## src/rtl/dm9000_bus_ctrl_if.sv

```systemverilog
// Host-request, response and DM9000 pin bundle for dm9000_bus_ctrl.
// Handshake: a request transfers on a clk edge where req_valid && req_ready; rsp_valid is a one-cycle completion pulse.
interface dm9000_bus_ctrl_if;
  logic        req_valid;
  logic        req_ready;
  logic        req_we;
  logic [7:0]  req_addr;
  logic [15:0] req_wdata;
  logic        rsp_valid;
  logic [15:0] rsp_rdata;
  logic        busy;
  logic        eth_cs_n;
  logic        eth_cmd;
  logic        eth_ior_n;
  logic        eth_iow_n;
  logic [15:0] eth_data_o;
  logic        eth_data_oe;
  logic [15:0] eth_data_i;
  logic        eth_int;
  logic        irq;
  logic [2:0]  fsm_state;

  modport slave (
    input  req_valid, req_we, req_addr, req_wdata, eth_data_i, eth_int,
    output req_ready, rsp_valid, rsp_rdata, busy, eth_cs_n, eth_cmd,
           eth_ior_n, eth_iow_n, eth_data_o, eth_data_oe, irq, fsm_state
  );

  modport master (
    output req_valid, req_we, req_addr, req_wdata, eth_data_i, eth_int,
    input  req_ready, rsp_valid, rsp_rdata, busy, eth_cs_n, eth_cmd,
           eth_ior_n, eth_iow_n, eth_data_o, eth_data_oe, irq, fsm_state
  );
endinterface

```

## src/rtl/dm9000_bus_ctrl.sv

```systemverilog
// DM9000 register-access bus controller: index cycle then data cycle, each as setup / strobe / gap.
// All pin outputs are registered from the next-state so strobes are glitch-free and state-aligned.
module dm9000_bus_ctrl #(
  parameter int T_SETUP = 1,
  parameter int T_PULSE = 2,
  parameter int T_GAP   = 2
) (
  input  logic             clk,
  input  logic             rst_key,
  dm9000_bus_ctrl_if.slave bus
);

  typedef enum logic [2:0] {
    IDLE       = 3'd0,
    IDX_SETUP  = 3'd1,
    IDX_STROBE = 3'd2,
    IDX_GAP    = 3'd3,
    DAT_SETUP  = 3'd4,
    DAT_STROBE = 3'd5,
    DAT_GAP    = 3'd6
  } state_t;

  localparam logic [3:0] LD_SETUP = 4'(T_SETUP - 1);
  localparam logic [3:0] LD_PULSE = 4'(T_PULSE - 1);
  localparam logic [3:0] LD_GAP   = 4'(T_GAP - 1);

  state_t      state, state_n;
  logic [3:0]  cnt, cnt_n;
  logic        we_q, we_n;
  logic [7:0]  addr_q, addr_n;
  logic [15:0] wdata_q, wdata_n;
  logic [15:0] rdata_q;
  logic        accept;
  logic        last;

  logic        cs_n_q, cmd_q, ior_n_q, iow_n_q, oe_q, rv_q;
  logic [15:0] data_q;
  logic        cs_n_d, cmd_d, ior_n_d, iow_n_d, oe_d, rv_d;
  logic [15:0] data_d;
  logic        idx_n, dat_n;

  logic        int_meta, int_sync;

  assign accept = (state == IDLE) && bus.req_valid;
  assign last   = (cnt == 4'd0);

  // Request fields as they will be held after this edge; lets outputs register on the accept edge.
  assign we_n    = accept ? bus.req_we    : we_q;
  assign addr_n  = accept ? bus.req_addr  : addr_q;
  assign wdata_n = accept ? bus.req_wdata : wdata_q;

  always_comb begin
    state_n = state;
    cnt_n   = cnt;
    case (state)
      IDLE: begin
        if (bus.req_valid) begin
          state_n = IDX_SETUP;
          cnt_n   = LD_SETUP;
        end
      end
      default: begin
        if (!last) begin
          cnt_n = cnt - 4'd1;
        end else begin
          case (state)
            IDX_SETUP:  begin state_n = IDX_STROBE; cnt_n = LD_PULSE; end
            IDX_STROBE: begin state_n = IDX_GAP;    cnt_n = LD_GAP;   end
            IDX_GAP:    begin state_n = DAT_SETUP;  cnt_n = LD_SETUP; end
            DAT_SETUP:  begin state_n = DAT_STROBE; cnt_n = LD_PULSE; end
            DAT_STROBE: begin state_n = DAT_GAP;    cnt_n = LD_GAP;   end
            default:    begin state_n = IDLE;       cnt_n = 4'd0;     end
          endcase
        end
      end
    endcase
  end

  always_comb begin
    idx_n   = (state_n == IDX_SETUP) || (state_n == IDX_STROBE) || (state_n == IDX_GAP);
    dat_n   = (state_n == DAT_SETUP) || (state_n == DAT_STROBE) || (state_n == DAT_GAP);
    cs_n_d  = (state_n == IDLE);
    cmd_d   = !idx_n;
    iow_n_d = !((state_n == IDX_STROBE) || ((state_n == DAT_STROBE) && we_n));
    ior_n_d = !((state_n == DAT_STROBE) && !we_n);
    oe_d    = idx_n || (dat_n && we_n);
    data_d  = 16'h0000;
    if (idx_n) begin
      data_d = {8'h00, addr_n};
    end else if (dat_n && we_n) begin
      data_d = wdata_n;
    end
    rv_d    = (state_n == DAT_GAP) && (cnt_n == 4'd0);
  end

  always_ff @(posedge clk or negedge rst_key) begin
    if (!rst_key) begin
      state   <= IDLE;
      cnt     <= 4'd0;
      we_q    <= 1'b0;
      addr_q  <= 8'h00;
      wdata_q <= 16'h0000;
      rdata_q <= 16'h0000;
      cs_n_q  <= 1'b1;
      cmd_q   <= 1'b1;
      ior_n_q <= 1'b1;
      iow_n_q <= 1'b1;
      oe_q    <= 1'b0;
      data_q  <= 16'h0000;
      rv_q    <= 1'b0;
    end else begin
      state   <= state_n;
      cnt     <= cnt_n;
      we_q    <= we_n;
      addr_q  <= addr_n;
      wdata_q <= wdata_n;
      // Read data is captured at the close of the final strobe cycle, while IOR# is still low.
      if ((state == DAT_STROBE) && last && !we_q) begin
        rdata_q <= bus.eth_data_i;
      end
      cs_n_q  <= cs_n_d;
      cmd_q   <= cmd_d;
      ior_n_q <= ior_n_d;
      iow_n_q <= iow_n_d;
      oe_q    <= oe_d;
      data_q  <= data_d;
      rv_q    <= rv_d;
    end
  end

  always_ff @(posedge clk or negedge rst_key) begin
    if (!rst_key) begin
      int_meta <= 1'b0;
      int_sync <= 1'b0;
    end else begin
      int_meta <= bus.eth_int;
      int_sync <= int_meta;
    end
  end

  assign bus.req_ready   = (state == IDLE);
  assign bus.busy        = (state != IDLE);
  assign bus.rsp_valid   = rv_q;
  assign bus.rsp_rdata   = rdata_q;
  assign bus.eth_cs_n    = cs_n_q;
  assign bus.eth_cmd     = cmd_q;
  assign bus.eth_ior_n   = ior_n_q;
  assign bus.eth_iow_n   = iow_n_q;
  assign bus.eth_data_o  = data_q;
  assign bus.eth_data_oe = oe_q;
  assign bus.irq         = int_sync;
  assign bus.fsm_state   = state;

endmodule

```

## src/flat_wrapper.sv

```systemverilog
// flat-port wrapper written by rule: the top's interface ports become plain ports
module dm9000_bus_ctrl_flat 
#(
  parameter int T_SETUP = 1,
  parameter int T_PULSE = 2,
  parameter int T_GAP   = 2
)
  (clk, rst_key, bus_req_valid, bus_req_we, bus_req_addr, bus_req_wdata, bus_eth_data_i, bus_eth_int, bus_req_ready, bus_rsp_valid, bus_rsp_rdata, bus_busy, bus_eth_cs_n, bus_eth_cmd, bus_eth_ior_n, bus_eth_iow_n, bus_eth_data_o, bus_eth_data_oe, bus_irq, bus_fsm_state);
  dm9000_bus_ctrl_if bus_i ();
  input  logic clk;
  input  logic rst_key;
  input wire logic [$bits(bus_i.req_valid)-1:0] bus_req_valid;
  input wire logic [$bits(bus_i.req_we)-1:0] bus_req_we;
  input wire logic [$bits(bus_i.req_addr)-1:0] bus_req_addr;
  input wire logic [$bits(bus_i.req_wdata)-1:0] bus_req_wdata;
  input wire logic [$bits(bus_i.eth_data_i)-1:0] bus_eth_data_i;
  input wire logic [$bits(bus_i.eth_int)-1:0] bus_eth_int;
  output wire logic [$bits(bus_i.req_ready)-1:0] bus_req_ready;
  output wire logic [$bits(bus_i.rsp_valid)-1:0] bus_rsp_valid;
  output wire logic [$bits(bus_i.rsp_rdata)-1:0] bus_rsp_rdata;
  output wire logic [$bits(bus_i.busy)-1:0] bus_busy;
  output wire logic [$bits(bus_i.eth_cs_n)-1:0] bus_eth_cs_n;
  output wire logic [$bits(bus_i.eth_cmd)-1:0] bus_eth_cmd;
  output wire logic [$bits(bus_i.eth_ior_n)-1:0] bus_eth_ior_n;
  output wire logic [$bits(bus_i.eth_iow_n)-1:0] bus_eth_iow_n;
  output wire logic [$bits(bus_i.eth_data_o)-1:0] bus_eth_data_o;
  output wire logic [$bits(bus_i.eth_data_oe)-1:0] bus_eth_data_oe;
  output wire logic [$bits(bus_i.irq)-1:0] bus_irq;
  output wire logic [$bits(bus_i.fsm_state)-1:0] bus_fsm_state;
  assign bus_i.req_valid = bus_req_valid;
  assign bus_i.req_we = bus_req_we;
  assign bus_i.req_addr = bus_req_addr;
  assign bus_i.req_wdata = bus_req_wdata;
  assign bus_i.eth_data_i = bus_eth_data_i;
  assign bus_i.eth_int = bus_eth_int;
  assign bus_req_ready = bus_i.req_ready;
  assign bus_rsp_valid = bus_i.rsp_valid;
  assign bus_rsp_rdata = bus_i.rsp_rdata;
  assign bus_busy = bus_i.busy;
  assign bus_eth_cs_n = bus_i.eth_cs_n;
  assign bus_eth_cmd = bus_i.eth_cmd;
  assign bus_eth_ior_n = bus_i.eth_ior_n;
  assign bus_eth_iow_n = bus_i.eth_iow_n;
  assign bus_eth_data_o = bus_i.eth_data_o;
  assign bus_eth_data_oe = bus_i.eth_data_oe;
  assign bus_irq = bus_i.irq;
  assign bus_fsm_state = bus_i.fsm_state;
  dm9000_bus_ctrl #(.T_SETUP(T_SETUP), .T_PULSE(T_PULSE), .T_GAP(T_GAP)) u_core (.clk(clk), .rst_key(rst_key), .bus(bus_i));
endmodule
```

## config.mk

```make
export PLATFORM = asap7
export DESIGN_NAME = dm9000_bus_ctrl_flat
export DESIGN_NICKNAME = d
export VERILOG_FILES = /design/src/rtl/dm9000_bus_ctrl_if.sv /design/src/rtl/dm9000_bus_ctrl.sv /design/src/flat_wrapper.sv
export SDC_FILE = /design/constraint.sdc
export NUM_CORES = 1
export LEC_CHECK = 0
export ABC_CLOCK_PERIOD_IN_PS = 470
export BUFFER_PORTS_ARGS = -buffer_cell BUFx2_ASAP7_75t_R
export CORE_UTILIZATION = 58
export CORNER = BC
export DETAILED_ROUTE_END_ITERATION = 10
export GPL_ROUTABILITY_DRIVEN = 0
export GPL_TIMING_DRIVEN = 0
export MAX_ROUTING_LAYER = M5
export PLACE_DENSITY = 0.86
export SYNTH_ARGS = -nofsm -noshare
export SYNTH_HDL_FRONTEND = slang
export SYNTH_SLANG_ARGS = --single-unit
```

## constraint.sdc

```tcl
# times in ps, capacitances in fF
create_clock -name clk -period 470 [get_ports clk]
set_input_delay 47 -clock clk [delete_from_list [all_inputs] [get_ports clk]]
set_output_delay 47 -clock clk [all_outputs]
set_load 10 [all_outputs]
```

## asap7_excerpts/config.mk

```make
# Excerpt of asap7/config.mk
# A value set with ?= is a default, which the design's own settings replace.
export DONT_USE_CELLS          = *x1p*_ASAP7* *xp*_ASAP7*
export DONT_USE_CELLS          += SDF* ICG*
export PLACE_DENSITY ?= 0.60
export MIN_ROUTING_LAYER       ?= M2
export MIN_CLK_ROUTING_LAYER   ?= M4
export MAX_ROUTING_LAYER       ?= M7
```

## asap7_excerpts/tech.lef

```lef
# Excerpt of asap7/lef/asap7_tech_1x_201209.lef
LAYER M1
  TYPE ROUTING ;
  DIRECTION VERTICAL ;
  PITCH 0.036 ;
  WIDTH 0.018 ;
END M1
LAYER M2
  TYPE ROUTING ;
  DIRECTION HORIZONTAL ;
  WIDTH 0.018 ;
  PITCH 0.045 0.036 ;
END M2
LAYER M3
  TYPE ROUTING ;
  DIRECTION VERTICAL ;
  PITCH 0.036 ;
  WIDTH 0.018 ;
END M3
LAYER M4
  TYPE ROUTING ;
  DIRECTION HORIZONTAL ;
  PITCH 0.048 ;
  WIDTH 0.024 ;
END M4
LAYER M5
  TYPE ROUTING ;
  DIRECTION VERTICAL ;
  PITCH 0.048 ;
  WIDTH 0.024 ;
END M5
LAYER M6
  TYPE ROUTING ;
  DIRECTION HORIZONTAL ;
  PITCH 0.064 ;
  WIDTH 0.032 ;
END M6
LAYER M7
  TYPE ROUTING ;
  DIRECTION VERTICAL ;
  PITCH 0.064 ;
  WIDTH 0.032 ;
  TYPE ROUTING ;
  DIRECTION VERTICAL ;
END M7
# Excerpt of asap7/lef/asap7sc7p5t_28_R_1x_220121a.lef
SITE asap7sc7p5t
  CLASS CORE ;
  SIZE 0.054 BY 0.270 ;
END asap7sc7p5t
```

## asap7_excerpts/setRC.tcl

```tcl
# Excerpt of asap7/setRC.tcl
# kohm/um and fF/um, for estimates until the routed wires are extracted.
set_layer_rc -layer M2 -resistance 4.62311E-02 -capacitance 1.84542E-01
set_layer_rc -layer M3 -resistance 3.63251E-02 -capacitance 1.53955E-01
set_layer_rc -layer M4 -resistance 2.03083E-02 -capacitance 1.89434E-01
set_layer_rc -layer M5 -resistance 1.93005E-02 -capacitance 1.71593E-01
set_layer_rc -layer M6 -resistance 1.18619E-02 -capacitance 1.76146E-01
set_layer_rc -layer M7 -resistance 1.25311E-02 -capacitance 1.47030E-01
set_wire_rc -signal -resistance 3.23151E-02 -capacitance 1.73323E-01
set_wire_rc -clock -resistance 5.13971E-02 -capacitance 1.44549E-01
```

## asap7_excerpts/cells.lib

```liberty
/* Excerpt of the cell library that the flow read, with its values unchanged. It holds, for a
   selection of cell families, the type with the most total area after synthesis of run 1. Some
   cells of the worst setup path after layout of run 1 are included. Delay tables are given for some
   arcs of that path. Units and nominal conditions, the same in each file, are given once.
   Everything else is left out. */
/* asap7/lib/NLDM/asap7sc7p5t_AO_RVT_FF_nldm_211120.lib.gz */
library (asap7sc7p5t_AO_RVT_FF_nldm_211120) {
  delay_model : table_lookup;
  capacitive_load_unit (1,ff);
  leakage_power_unit : "1pW";
  time_unit : "1ps";
  voltage_unit : "1V";
  input_threshold_pct_fall : 50;
  input_threshold_pct_rise : 50;
  nom_temperature : 0;
  nom_voltage : 0.77;
  output_threshold_pct_fall : 50;
  output_threshold_pct_rise : 50;
  slew_lower_threshold_pct_fall : 10;
  slew_lower_threshold_pct_rise : 10;
  slew_upper_threshold_pct_fall : 90;
  slew_upper_threshold_pct_rise : 90;
  operating_conditions (PVT_0P77V_0C) {
    process : 1;
    temperature : 0;
    voltage : 0.77;
  }
  cell (AO32x1_ASAP7_75t_R) {
    area : 0.11664;
    leakage_power () {
      value : 81.0493;
    }
    pin (Y) {
      direction : output;
      function : "(A1 * A2 * A3) + (B1 * B2)";
    }
    pin (A1) {
      direction : input;
      capacitance : 0.555933;
    }
    pin (A2) {
      direction : input;
      capacitance : 0.469737;
    }
    pin (A3) {
      direction : input;
      capacitance : 0.517448;
    }
    pin (B1) {
      direction : input;
      capacitance : 0.485909;
    }
    pin (B2) {
      direction : input;
      capacitance : 0.443089;
    }
  }
}
/* asap7/lib/NLDM/asap7sc7p5t_INVBUF_RVT_FF_nldm_220122.lib.gz */
library (asap7sc7p5t_INVBUF_RVT_FF_nldm_211120) {
  lu_table_template (delay_template_7x7_x1) {
    variable_1 : input_net_transition;
    variable_2 : total_output_net_capacitance;
  }
  cell (BUFx3_ASAP7_75t_R) {
    area : 0.08748;
    pin (Y) {
      direction : output;
      function : "A";
      timing () {
        related_pin : "A";
        timing_sense : positive_unate;
        timing_type : combinational;
        cell_rise (delay_template_7x7_x1) {
          index_1 ("5, 10, 20, 40, 80, 160, 320");
          index_2 ("1.44, 2.88, 5.76, 11.52, 23.04, 46.08, 92.16");
          values ( \
            "11.5991, 13.2707, 16.1685, 21.4832, 31.7658, 52.1587, 92.8633", \
            "13.1278, 14.7776, 17.6644, 22.9715, 33.2555, 53.6453, 94.3518", \
            "15.8255, 17.495, 20.3944, 25.6585, 35.9459, 56.3511, 97.0527", \
            "19.397, 21.1285, 24.0605, 29.4169, 39.6587, 60.0748, 100.767", \
            "24.01, 25.8579, 28.8689, 34.2457, 44.549, 64.9698, 105.804", \
            "29.7434, 31.8028, 35.0564, 40.4207, 50.6544, 71.1613, 111.883", \
            "36.184, 38.5544, 42.1955, 48.0169, 58.3653, 78.6883, 119.356" \
          );
        }
      }
    }
    pin (A) {
      direction : input;
      capacitance : 0.693513;
    }
  }
  cell (INVx1_ASAP7_75t_R) {
    area : 0.04374;
    leakage_power () {
      value : 32.6162;
    }
    pin (Y) {
      direction : output;
      function : "!A";
    }
    pin (A) {
      direction : input;
      capacitance : 0.683716;
    }
  }
}
/* asap7/lib/NLDM/asap7sc7p5t_OA_RVT_FF_nldm_211120.lib.gz */
library (asap7sc7p5t_OA_RVT_FF_nldm_211120) {
  cell (OA21x2_ASAP7_75t_R) {
    area : 0.10206;
    leakage_power () {
      value : 118.393;
    }
    pin (Y) {
      direction : output;
      function : "(A1 * B) + (A2 * B)";
    }
    pin (A1) {
      direction : input;
      capacitance : 0.618357;
    }
    pin (A2) {
      direction : input;
      capacitance : 0.64849;
    }
    pin (B) {
      direction : input;
      capacitance : 0.636321;
    }
  }
}
/* asap7/lib/NLDM/asap7sc7p5t_SIMPLE_RVT_FF_nldm_211120.lib.gz */
library (asap7sc7p5t_SIMPLE_RVT_FF_nldm_250407) {
  lu_table_template (delay_template_7x7) {
    variable_1 : input_net_transition;
    variable_2 : total_output_net_capacitance;
  }
  cell (NAND2x1_ASAP7_75t_R) {
    area : 0.08748;
    cell_leakage_power : 73.0228;
    leakage_power () {
      value : 73.0228;
    }
    pin (Y) {
      direction : output;
      function : "(!A) + (!B)";
      timing () {
        related_pin : "B";
        timing_sense : negative_unate;
        timing_type : combinational;
        cell_fall (delay_template_7x7) {
          index_1 ("5, 10, 20, 40, 80, 160, 320");
          index_2 ("0.72, 1.44, 2.88, 5.76, 11.52, 23.04, 46.08");
          values ( \
            "5.07962, 6.60964, 9.56679, 15.401, 26.994, 50.1675, 96.4414", \
            "6.2146, 8.04685, 11.0664, 16.9149, 28.5445, 51.6913, 98.0291", \
            "7.52647, 9.95867, 13.8238, 19.9753, 31.6101, 54.7895, 101.113", \
            "9.01385, 12.2779, 17.3905, 25.3686, 37.7962, 60.9974, 107.375", \
            "10.4924, 14.7092, 21.5665, 32.2384, 48.427, 73.4517, 119.847", \
            "11.2839, 16.9624, 26.0131, 40.2937, 61.8858, 94.5008, 144.766", \
            "10.0819, 17.6799, 29.8127, 48.5209, 77.6413, 121.129, 186.739" \
          );
        }
      }
    }
    pin (A) {
      direction : input;
      capacitance : 1.07898;
    }
    pin (B) {
      direction : input;
      capacitance : 1.08055;
    }
  }
}
/* asap7/lib/NLDM/asap7sc7p5t_SEQ_RVT_FF_nldm_220123.lib */
library (asap7sc7p5t_SEQ_RVT_FF_nldm_220123) {
  lu_table_template (delay_template_7x7) {
    variable_1 : input_net_transition;
    variable_2 : total_output_net_capacitance;
  }
  cell (DFFASRHQNx1_ASAP7_75t_R) {
    area : 0.37908;
    leakage_power () {
      value : 190.671;
    }
    pin (QN) {
      direction : output;
      function : "IQN";
      timing () {
        related_pin : "CLK";
        timing_sense : non_unate;
        timing_type : rising_edge;
        cell_rise (delay_template_7x7) {
          index_1 ("5, 10, 20, 40, 80, 160, 320");
          index_2 ("0.72, 1.44, 2.88, 5.76, 11.52, 23.04, 46.08");
          values ( \
            "36.9439, 40.4758, 46.3054, 55.9834, 72.4464, 103.23, 163.707", \
            "38.459, 42.001, 47.8334, 57.5094, 74.0094, 104.727, 165.441", \
            "41.1668, 44.7092, 50.5411, 60.2201, 76.7139, 107.432, 168.159", \
            "45.1073, 48.6359, 54.4694, 64.1477, 80.6348, 111.372, 172.001", \
            "50.24, 53.786, 59.6159, 69.2883, 85.7843, 116.456, 177.253", \
            "56.9003, 60.432, 66.263, 75.9417, 92.3965, 123.158, 183.723", \
            "64.9872, 68.507, 74.3301, 83.9773, 100.474, 131.281, 191.669" \
          );
        }
      }
    }
    pin (CLK) {
      direction : input;
      capacitance : 0.503152;
    }
    pin (D) {
      direction : input;
      capacitance : 0.623429;
    }
    pin (RESETN) {
      direction : input;
      capacitance : 0.802909;
    }
    pin (SETN) {
      direction : input;
      capacitance : 1.16446;
    }
    ff (IQN,IQNN) {
      clear : "!SETN";
      clocked_on : "CLK";
      next_state : "!D";
      preset : "!RESETN";
    }
  }
}
```

=== Use of the excerpt's cells after synthesis of run 1 ===
{| class="wikitable"
|+ Cells by type
! cell !! number !! total area (um^2)
|-
| DFFASRHQNx1 || 72 || 27.294
|-
| OA21x2 || 44 || 4.491
|-
| NAND2x1 || 46 || 4.024
|-
| INVx1 || 51 || 2.231
|-
| AO32x1 || 8 || 0.933
|-
| BUFx3 || 7 || 0.612
|-
| other types (25) || 59 || 6.357
|-
| total || 287 || 45.942
|}

=== Slew, load and delay along the final worst setup path of run 1 ===
Extracted parasitics: loads include the wires, and delays are computed at the effective capacitance, not at the whole load.

* Path type: flip-flop to flip-flop
* Launch clock arrival: 46.6 ps

{| class="wikitable"
|+ Arc by arc
! cell !! pins !! transitions !! wire delay to the input (ps) !! slew at the input (ps) !! fanout !! load (fF) !! arc delay (ps) !! output arrival (ps)
|-
| DFFASRHQNx1 || CLK to QN || rise to rise || 0.0 || 27.9 || 6 || 5.63 || 61.1 || 107.8
|-
| AND4x1 || A to Y || rise to rise || 0.4 || 44.1 || 1 || 0.95 || 28.0 || 136.2
|-
| BUFx3 || A to Y || rise to rise || 0.1 || 12.2 || 10 || 10.55 || 22.1 || 158.4
|-
| NAND2x1 || B to Y || rise to fall || 0.9 || 25.6 || 2 || 1.28 || 10.0 || 169.3
|-
| OR4x2 || D to Y || fall to fall || 0.1 || 12.9 || 5 || 5.93 || 41.3 || 210.6
|-
| BUFx4f || A to Y || fall to fall || 0.5 || 24.6 || 10 || 9.39 || 22.6 || 233.8
|-
| NAND2x1 || B to Y || fall to rise || 1.2 || 17.0 || 1 || 0.91 || 10.0 || 245.1
|-
| OA21x2 || B to Y || rise to rise || 0.1 || 14.5 || 1 || 0.69 || 16.6 || 261.8
|}

* Arrival time: 261.8 ps
* Data required time: 504.3 ps
* Path slack: 242.5 ps

==> results.md, run 1 <==
* Syn avg cell area at 0.1601 µm²
* Share of cells above drive strength 1 at 0.4039
* Initial DRC count at 80
* H-tree lvl count at 3
* Fillers at 406
* Clock Tree Root: BUFx2
* Top cells by area in the synthesized netlist: DFFASRHQNx1, OA21x2, NAND2x1, INVx1, AO32x1
* Final Hold Viols at 0
* Syn Inst Count at 287
* Tcrit/Tclk final at 0.4841
* Setup_tns at 0 ps
* Core area at 76.52 µm²
* M3 Use GR at 0.1746
* DR DRC count at 0
* Area Overhead vs Synth at 27.67%
* GRT busiest layer: M2
* Slew HR at 0.2723
* DP Worst Slack at 248.7 ps
* Post-synthesis sequential area ratio at 0.5941
* Num CTS Buffers at 9
* Number of global-route vias before repair at 2989
* Most frequent cells in the layout: BUFx2, DFFASRHQNx1, TIEHIx1, INVx1, NAND2x1
* Die Y at 10.90 µm
* Max Slew Vio Count at 0
* Largest net degree at the start of global routing at 73
* Dpl cells at 510
* M4 Usage GRT at 0.03310
* Skew final at 4.014 ps
* RSZ-0062 raised after global routing: false
* First-pass GRT wire length at 1397 µm
* Antenna Cells at 0
* CTS tree: built
* Post-Route WL at 836 µm
* Max Cap Viol at 0
* Synth Cell Area at 45.94 µm²
* VDD IR max at 5.717 mV
* Initial Util at 0.6004
* Remaining Overflow, GRT at 0
* CP Data Arrival Time at 262 ps
* Commonest non-fill, non-tap cell in the layout: BUFx2
* Die W at 10.90 µm
* Worst setup SP type: flop
* IO buf count at 88
* Crit end category: flop
* Maximum net fanout on the critical path at 10
* Post-DR vias/cell at 5.854
* Yosys top cell area share at 0.5941
* Die area at 118.8 µm²
* Achievable frequency at 4395 MHz
* Pre-antenna DRT Iters at 5
* Num rows at 32
* DRT antenna net count at 0
* Leak pwr at 26.71 nW
* Netlist cell types at 31
* Hpwl dp at 627.9 µm
* Worst skew pair latency at 47 ps
* Ys Warns at 1
* Final min period at 227.5 ps
* Post-route setup slack at 242.5 ps
* PwrDens at 22160 nW/µm²
* Finished Layout Cells at 527
* Nets at 503
* Total vias in the final route at 3085
* Measured slew at the worst slew-check pin at 232.9 ps
* M2 usage at 0.2027
* Status: finished clean
* Final core utilization at 0.7666
* Ports at 89
* Bufs on Longest Clock Path at 2
* CP Class: reg2reg
* Hold WC Path Type: in2reg
* Clock transition at the registers of the reported paths at 29 ps
* Average wire per standard cell at 1.586 µm
* Post-cts resize count at 0
* Final count of negative-setup-slack endpoints at 0
* Number of clock sinks at 72
* Worst endpoint required time at 504 ps
* Area leader, netlist: DFFASRHQNx1
* Number of register bits inferred by synthesis at 72
* Total global-route track usage at 0.1185
## power breakdown
part           internal [mW]  total (mW)  switching [mW]
clock                 0.0369       0.124          0.0872
sequential             0.376       0.427          0.0510
combinational          0.278       0.749           0.471
total                  0.691        1.30           0.609
## synthesized netlist by cell type, drive strengths merged
cell type,count
AO32,8
AND4,3
OR4,2
INV,53
OR3,4
AOI21,1
NAND2,47
AND5,1
TIEHI,1
AND2,11
OA211,3
DFFASRHQN,72
NOR3,2
NAND3,1
AO21,3
AOI22,1
AND3,5
BUF,16
OAI21,1
XOR2,1
OA21,44
OR2,2
NOR2,5
## worst max-delay path, cell delays in order (launching register included)
cell and delay (ps):
DFFASRHQNx1 61, AND4x1 28, BUFx3 22, NAND2x1 10
OR4x2 41, BUFx4f 23, NAND2x1 10, OA21x2 17
## path summary, 6_finish.rpt
kind / startpoint / endpoint / slack (ps) / depth (start not counted)
hold reg to reg: u_core.int_meta / u_core.bus.irq / 32 / 1
min in group asynchronous: rst_key / u_core.bus.eth_data_o[10] / 43 / 1
setup / recovery: u_core.cnt[0] / u_core.bus.rsp_rdata[0] / 242 / 7
max in group asynchronous: rst_key / u_core.bus.eth_ior_n / 341 / 1
hold / removal: bus_eth_int / u_core.int_meta / 8 / 2
setup reg to reg: u_core.cnt[0] / u_core.bus.rsp_rdata[0] / 242 / 7
## stage by stage
stage | power [mW] | cell area (µm²) | hold slack [ps]
after floorplan | 1.051 | 49.05 | 21.21
after global placement | 1.172 | 57.33 | 31.09
after detailed placement | 1.183 | 57.33 | 32.16
after CTS | 1.303 | 58.66 | 6.823
after global routing | 1.339 | 58.66 | 3.543
final | 1.300 | 58.66 | 8.104
## metal layers
metal | routed length, µm | part of all wire | vias to the layer above
M1 | - | - | 1170
M2 | 297 | 0.36 | 1632
M3 | 407 | 0.49 | 229
M4 | 86 | 0.10 | 54
M5 | 45 | 0.054 | 0
M6 | 0 | 0 | 0
M7 | 0 | 0 | -
## what timing repair did
item,in CTS,in global routing
setup buffers,0,0
setup endpoints to repair,0,0
hold endpoints to repair,1,0
hold buffers,1,0
## flip-flops by register name, summed over array words and instances, names as in the netlist, 3 cells and up
signal	cells
u_core.bus.eth_data_o	16
u_core.bus.rsp_rdata	16
u_core.wdata_q	16
u_core.addr_q	8
u_core.cnt	4
u_core.bus.fsm_state	3
## final cells by class
cell class                      count  area [µm²]  area share
Buffer                             16       1.720     0.02933
Clock buffer                       10      0.7290     0.01243
Clock inverter                      6      0.5249    0.008949
Inverter                           53       2.362     0.04027
Multi-Input combinational cell    145       14.52      0.2476
Sequential cell                    72       27.29      0.4653
Tap cell                           64       1.866     0.03182
Tie cell                           72       3.149     0.05369
Timing Repair Buffer               89       6.488      0.1106
## logic make-up after synthesis
kind of cell	synth area share
and+or+nand+nor	0.1730
DFF	0.5941
AOI/OAI and AO/OA	0.1396
buffers and inverters	0.08886
other	0.0009521
xor gates and xnor gates	0.003491
Note: power is estimated with default switching activity, not from simulation.
==> run 2, diff against run 1 <==
--- a/config.mk
+++ b/config.mk
@@ -5,15 +5,15 @@
 export SDC_FILE = /design/constraint.sdc
 export NUM_CORES = 1
 export LEC_CHECK = 0
-export ABC_CLOCK_PERIOD_IN_PS = 470
+export ABC_CLOCK_PERIOD_IN_PS = 197
 export BUFFER_PORTS_ARGS = -buffer_cell BUFx2_ASAP7_75t_R
-export CORE_UTILIZATION = 58
+export CORE_UTILIZATION = 49
 export CORNER = BC
 export DETAILED_ROUTE_END_ITERATION = 10
 export GPL_ROUTABILITY_DRIVEN = 0
 export GPL_TIMING_DRIVEN = 0
 export MAX_ROUTING_LAYER = M5
-export PLACE_DENSITY = 0.86
+export PLACE_DENSITY = 0.78
 export SYNTH_ARGS = -nofsm -noshare
 export SYNTH_HDL_FRONTEND = slang
 export SYNTH_SLANG_ARGS = --single-unit
==> constraint.sdc (replaced) <==
# times in ps, capacitances in fF
create_clock -name clk -period 197 [get_ports clk]
set_input_delay 19.7 -clock clk [delete_from_list [all_inputs] [get_ports clk]]
set_output_delay 19.7 -clock clk [all_outputs]
set_load 10 [all_outputs]
==> run 2 against run 1 <==
  * Cell count is 20% higher
  * Wire length is 20% higher
  * First-iteration DRC count is 45% higher
  * Sequential share of layout area is 6.0 points lower
  * Global-route usage hardly changed
  * Worst setup slack worse by 240 ps
  * Via count is 16% higher
  * Clock power grew to 2.7 times the previous value
  * Cell area is 15% higher
  * Combinational power grew to 2.6 times the previous value
  * Clock-buffer cell count is 1 higher
  * Clock skew is 0.29 ps lower
  * Critical path type unchanged
  * Critical endpoint is now u_core.bus.rsp_rdata[5]
  * Highest routed layer unchanged
==> results.md, run 2 (synthesized netlist as in run 1, its figures left out) <==
* Area Overhead vs Synth at 46.52%
* DRT antenna net count at 0
* Leak pwr at 33.58 nW
* Final count of negative-setup-slack endpoints at 0
* Worst endpoint required time at 231 ps
* Worst skew pair latency at 47 ps
* DR DRC count at 0
* Clock Power Share at 0.100
* Commonest non-fill, non-tap cell in the layout: BUFx2
* Tcrit/Tclk final at 0.9973
* Slowest cell on crit path: DFFASRHQNx1
* Die W at 11.68 µm
* RSZ-0062 raised after global routing: true
* CP Data Arrival Time at 231 ps
* P_int at 1.802 mW
* Hold WC Path Type: in2reg
* Largest stage delay, worst path at 47 ps
* Nets at 604
* Achievable frequency at 5090 MHz
* Sw frac at 0.4545
* Number of clock sinks at 72
* Post-DR vias/cell at 5.635
* Design Power at 3.304 mW
* Average wire per standard cell at 1.589 µm
* IO buf count at 88
* Hpwl dp at 618.4 µm
* P_sw at 1.502 mW
* Status: finished clean
* Initial Util at 0.5058
* Final core utilization at 0.7411
* Number of global-route vias before repair at 3479
* Logic pwr share at 0.590
* Slew HR at 0.2051
* H-tree lvl count at 3
* Num CTS Buffers at 9
* Final min period at 196.5 ps
* Reg power frac at 0.310
* Initial DRC count at 116
* Clock Tree Root: BUFx2
* Maximum net fanout on the critical path at 6
* Die area at 136.5 µm²
* First-pass GRT wire length at 1577 µm
* PwrDens at 49080 nW/µm²
* Largest net degree at the start of global routing at 73
* Crit end category: flop
* Ports at 89
* Worst-path cell chain: AND4x1 -> BUFx6f -> NAND2x2 -> OR4x2 -> BUFx6f -> NAND2x1 -> OA21x2
* Post-Route WL at 1006 µm
* Num rows at 35
* Share of cells above drive strength 1 at 0.5258
* Worst setup SP type: flop
* VDD IR max at 14.32 mV
* Total vias in the final route at 3567
* CTS tree: built
* Max Slew Vio Count at 0
* Total global-route track usage at 0.1184
* Measured slew at the worst slew-check pin at 254.4 ps
* Setup_tns at 0 ps
* Antenna Cells at 0
* Pre-antenna DRT Iters at 3
* Bufs on Longest Clock Path at 2
* Remaining Overflow, GRT at 0
* Most frequent cell on the critical path: BUFx6f
* Most frequent cells in the layout: BUFx2, DFFASRHQNx1, TIEHIx1, INVx1, OA21x2
* CP Class: reg2reg
* Skew final at 3.724 ps
* Final Hold Viols at 0
* Clock transition at the registers of the reported paths at 28 ps
* Core area at 90.83 µm²
* Die Y at 11.68 µm
* Max Cap Viol at 0
==> run 2: what timing repair did <==
| item | 4_1_cts | 5_1_grt |
|---|---|---|
| endpoints found under the hold margin | 56 | 0 |
| setup buffers | 12 | 6 |
| pin swaps | 4 | 5 |
| endpoints found under the setup margin | 26 | 34 |
| hold buffers | 83 | 0 |
| gates resized for setup | 1 | 8 |
| cloned | 2 | 2 |
==> run 2: final cells by class <==
cell class,instances,area (µm²)
Timing Repair Buffer,193,14.43
Fill cell,414,23.52
Inverter,53,2.435
Clock inverter,4,0.3353
Clock buffer,11,1.064
Sequential cell,72,27.29
Tap cell,70,2.041
Multi-Input combinational cell,145,14.93
Tie cell,72,3.149
Buffer,13,1.633
==> run 2: worst paths after layout <==
check | start | end | slack [ps] | cells past startpoint
setup / recovery | u_core.cnt[0] | u_core.bus.rsp_rdata[5] | 0.5 | 7
hold / removal | bus_eth_int | u_core.int_meta | 5 | 4
setup reg to reg | u_core.cnt[0] | u_core.bus.rsp_rdata[5] | 0.5 | 7
hold reg to reg | u_core.int_meta | u_core.bus.irq | 32 | 1
max in group asynchronous | rst_key | u_core.bus.eth_ior_n | 84 | 1
min in group asynchronous | rst_key | u_core.bus.eth_data_o[10] | 7 | 1
==> run 2: power by group through the flow <==
stage / clock, mW / combinational (mW) / sequential (mW)
2_1_floorplan: 0 / 1.52 / 1.02
3_3_place_gp: 0 / 1.80 / 1.03
3_5_place_dp: 0 / 1.82 / 1.04
4_1_cts: 0.333 / 1.92 / 1.01
5_1_grt: 0.348 / 2.02 / 1.03
6_report: 0.331 / 1.95 / 1.02
==> run 2: per-stage QoR <==
stage	instance area [µm²]	hold slack (ps)	instances	setup slack, ps
6_report	67.32	4.633	633	0.5366
3_3_place_gp	57.93	20.82	516	-13.15
5_1_grt	67.32	1.397	633	-3.573
4_1_cts	66.63	2.747	628	0.02086
3_5_place_dp	57.93	20.82	516	-15.72
2_1_floorplan	49.47	-6.092	358	-4.824
==> run 2: critical path, delay by kind of cell (launching register included) <==
| family | cells | cell delay [ps] |
|---|---|---|
| compound gates | 1 | 17 |
| buf+inv | 2 | 37 |
| flops | 1 | 47 |
| simple gates | 4 | 80 |
==> run 2: routing by layer <==
| layer | GRT usage | vias to the layer above | wire length, µm |
|---|---|---|---|
| M2 | 0.1788 | 1901 | 337 |
| M5 | 0.04285 | 0 | 67 |
| M3 | 0.1912 | 232 | 514 |
| M4 | 0.03163 | 63 | 86 |
| M6 | - | 0 | 0 |
| M7 | - | - | 0 |
| M1 | - | 1371 | - |
==> run 3, diff against run 2 <==
--- a/config.mk
+++ b/config.mk
@@ -5,7 +5,7 @@
 export SDC_FILE = /design/constraint.sdc
 export NUM_CORES = 1
 export LEC_CHECK = 0
-export ABC_CLOCK_PERIOD_IN_PS = 197
+export ABC_CLOCK_PERIOD_IN_PS = 180
 export BUFFER_PORTS_ARGS = -buffer_cell BUFx2_ASAP7_75t_R
 export CORE_UTILIZATION = 49
 export CORNER = BC
==> constraint.sdc (replaced) <==
# times in ps, capacitances in fF
create_clock -name clk -period 180 [get_ports clk]
set_input_delay 18 -clock clk [delete_from_list [all_inputs] [get_ports clk]]
set_output_delay 18 -clock clk [all_outputs]
set_load 10 [all_outputs]
==> run 3 against run 2 <==
  * The run now ends with setup timing unresolved
  * Clock skew up 0.63 ps
  * Total power grew 14%
  * First-iteration DRC count shrank 2.6%
  * Flip-flop and latch count unchanged
  * Die area unchanged
  * Largest cell class unchanged
  * Combinational power grew 18%
  * Sequential power rose by 9.8%
==> results.md, run 3 (synthesized netlist as in run 1, its figures left out) <==
* CP Data Arrival Time at 237 ps
* CTS tree: built
* Tcrit/Tclk final at 1.123
* Nets at 605
* IO buf count at 88
* Hold WC Path Type: in2reg
* Hold Startpoint: bus_eth_int
* Largest net degree at the start of global routing at 73
* Average wire per standard cell at 1.587 µm
* Most frequent cell on the critical path: BUFx6f
* Crit path from: u_core.cnt[1]
* Post-DR vias/cell at 5.732
* Slowest cell on crit path: DFFASRHQNx1
* Final Hold Viols at 0
* Worst-path cell chain: AND4x1 -> BUFx6f -> NAND2x2 -> OR4x2 -> BUFx6f -> NAND2x1 -> OA21x2
* Worst endpoint required time at 215 ps
* Pre-antenna DRT Iters at 4
* Bufs on Longest Clock Path at 2
* Area Overhead vs Synth at 50.20%
* Area post-placement at 58.10 µm²
* PwrDens at 54740 nW/µm²
* Maximum net fanout on the critical path at 6
* Measured slew at the worst slew-check pin at 266.2 ps
* Largest stage delay, worst path at 53 ps
* Final min period at 202.1 ps
* Total global-route track usage at 0.1230
* Skew final at 4.349 ps
* Core area at 90.83 µm²
* FF+latch area at 27.29 µm²
* Number of global-route vias before repair at 3534
* Worst setup SP type: flop
* Num rows at 35
* Num CTS Buffers at 9
* First-pass GRT wire length at 1653 µm
* Clock Tree Root: BUFx2
* Status: finished, violations left
* Setup_tns at -640.2 ps
* Max Cap Viol at 0
* Leak pwr at 36.02 nW
* Reg-to-Reg Start: u_core.cnt[1]
* Antenna Cells at 0
* Final core utilization at 0.7597
* Total vias in the final route at 3640
* Clock transition at the registers of the reported paths at 28 ps
* Post-route cell area at 69.01 µm²
* Hpwl dp at 634.4 µm
* DR DRC count at 0
* Initial DRC count at 113
* Fillers at 423
* RSZ-0062 raised after global routing: true
* Max Slew Vio Count at 0
* H-tree lvl count at 3
* VDD IR max at 16.51 mV
* Post-route setup slack at -22.07 ps
* Ports at 89
* Area of the multi-input gates at 14.99 µm²
* DRT antenna net count at 0
* Slew HR at 0.1683
* Number of clock sinks at 72
* Crit end category: flop
* Initial Util at 0.5058
* CP Class: reg2reg
* Commonest non-fill, non-tap cell in the layout: BUFx2
* Post-Route WL at 1008 µm
* Failing checks: setup timing
* Remaining Overflow, GRT at 0
* Achievable frequency at 4949 MHz
* Final count of negative-setup-slack endpoints at 50
* Die area at 136.5 µm²
* Share of cells above drive strength 1 at 0.5274
* Most frequent cells in the layout: BUFx2, DFFASRHQNx1, TIEHIx1, INVx1, OA21x2
* Die Y at 11.68 µm
* Worst skew pair latency at 47 ps
* Die W at 11.68 µm
==> run 3: cell types whose count changed in the layout (fill, tap and decap cells not counted) <==
cell	before	now
AND2x2	9	8
AND2x4	2	3
BUFx12	1	0
BUFx12f	1	4
BUFx2	184	178
BUFx3	22	11
BUFx4f	0	2
BUFx6f	7	21
BUFx8	1	2
INVx2	3	1
INVx3	2	4
==> run 3: worst paths after layout <==
kind	endpoint	depth (start not counted)	slack [ps]
max in group asynchronous	u_core.bus.eth_cmd	1	70
worst min register to register	u_core.bus.irq	1	33
worst max-delay path	u_core.bus.rsp_rdata[13]	7	-22
worst max register to register	u_core.bus.rsp_rdata[13]	7	-22
worst min-delay path	u_core.int_meta	4	3
min in group asynchronous	u_core.bus.rsp_rdata[0]	1	6
==> run 3: worst max-delay path, delay by kind of cell, from the launching register on <==
family	cells	cell delay, ps
DFF	1	53
and+or+nand+nor	4	82
buffers and inverters	2	35
AOI/OAI and AO/OA	1	17
==> run 3: through the flow <==
stage | hold slack [ps] | worst slack, ps | std cells | power [mW]
6_report | 3.069 | -22.07 | 635 | 3.777
5_1_grt | 0.2423 | -26.89 | 635 | 3.878
4_1_cts | 1.839 | -21.22 | 635 | 3.739
3_5_place_dp | 19.43 | -30.77 | 516 | 3.137
3_3_place_gp | 19.07 | -29.28 | 516 | 3.113
2_1_floorplan | -7.792 | -21.82 | 358 | 2.794
==> run 3: layout make-up <==
type                    instances  area share
tie cells                      72     0.04564
clock buffers                  12     0.01563
plain buffers                  12     0.02873
well taps                      70     0.02958
inverters                      53     0.03571
multi-input cells             145      0.2172
repair buffers                195      0.2271
clock inverters                 4    0.004859
flip-flops and latches         72      0.3955
==> run 3: power by group <==
group,switching (mW),internal (mW),total [mW]
registers,0.139,0.981,1.12
clock network,0.222,0.138,0.360
logic,1.32,0.973,2.30
==> run 3: repair_timing <==
item / CTS / global route
gates cloned: 6 / 2
endpoints found under the setup margin: 46 / 58
endpoints found under the hold margin: 57 / 0
resized for setup: 34 / 13
pin swaps: 12 / 6
hold buffers: 83 / 0
setup buffers: 16 / 0
==> run 3: layer usage <==
metal,vias to the layer above,share of wire,routed length (µm),track usage
M7,-,0,0,-
M6,0,0,0,-
M5,0,0.059,59,0.04224
M4,67,0.097,98,0.02306
M3,256,0.51,514,0.1980
M2,1943,0.33,335,0.1979
M1,1374,-,-,-
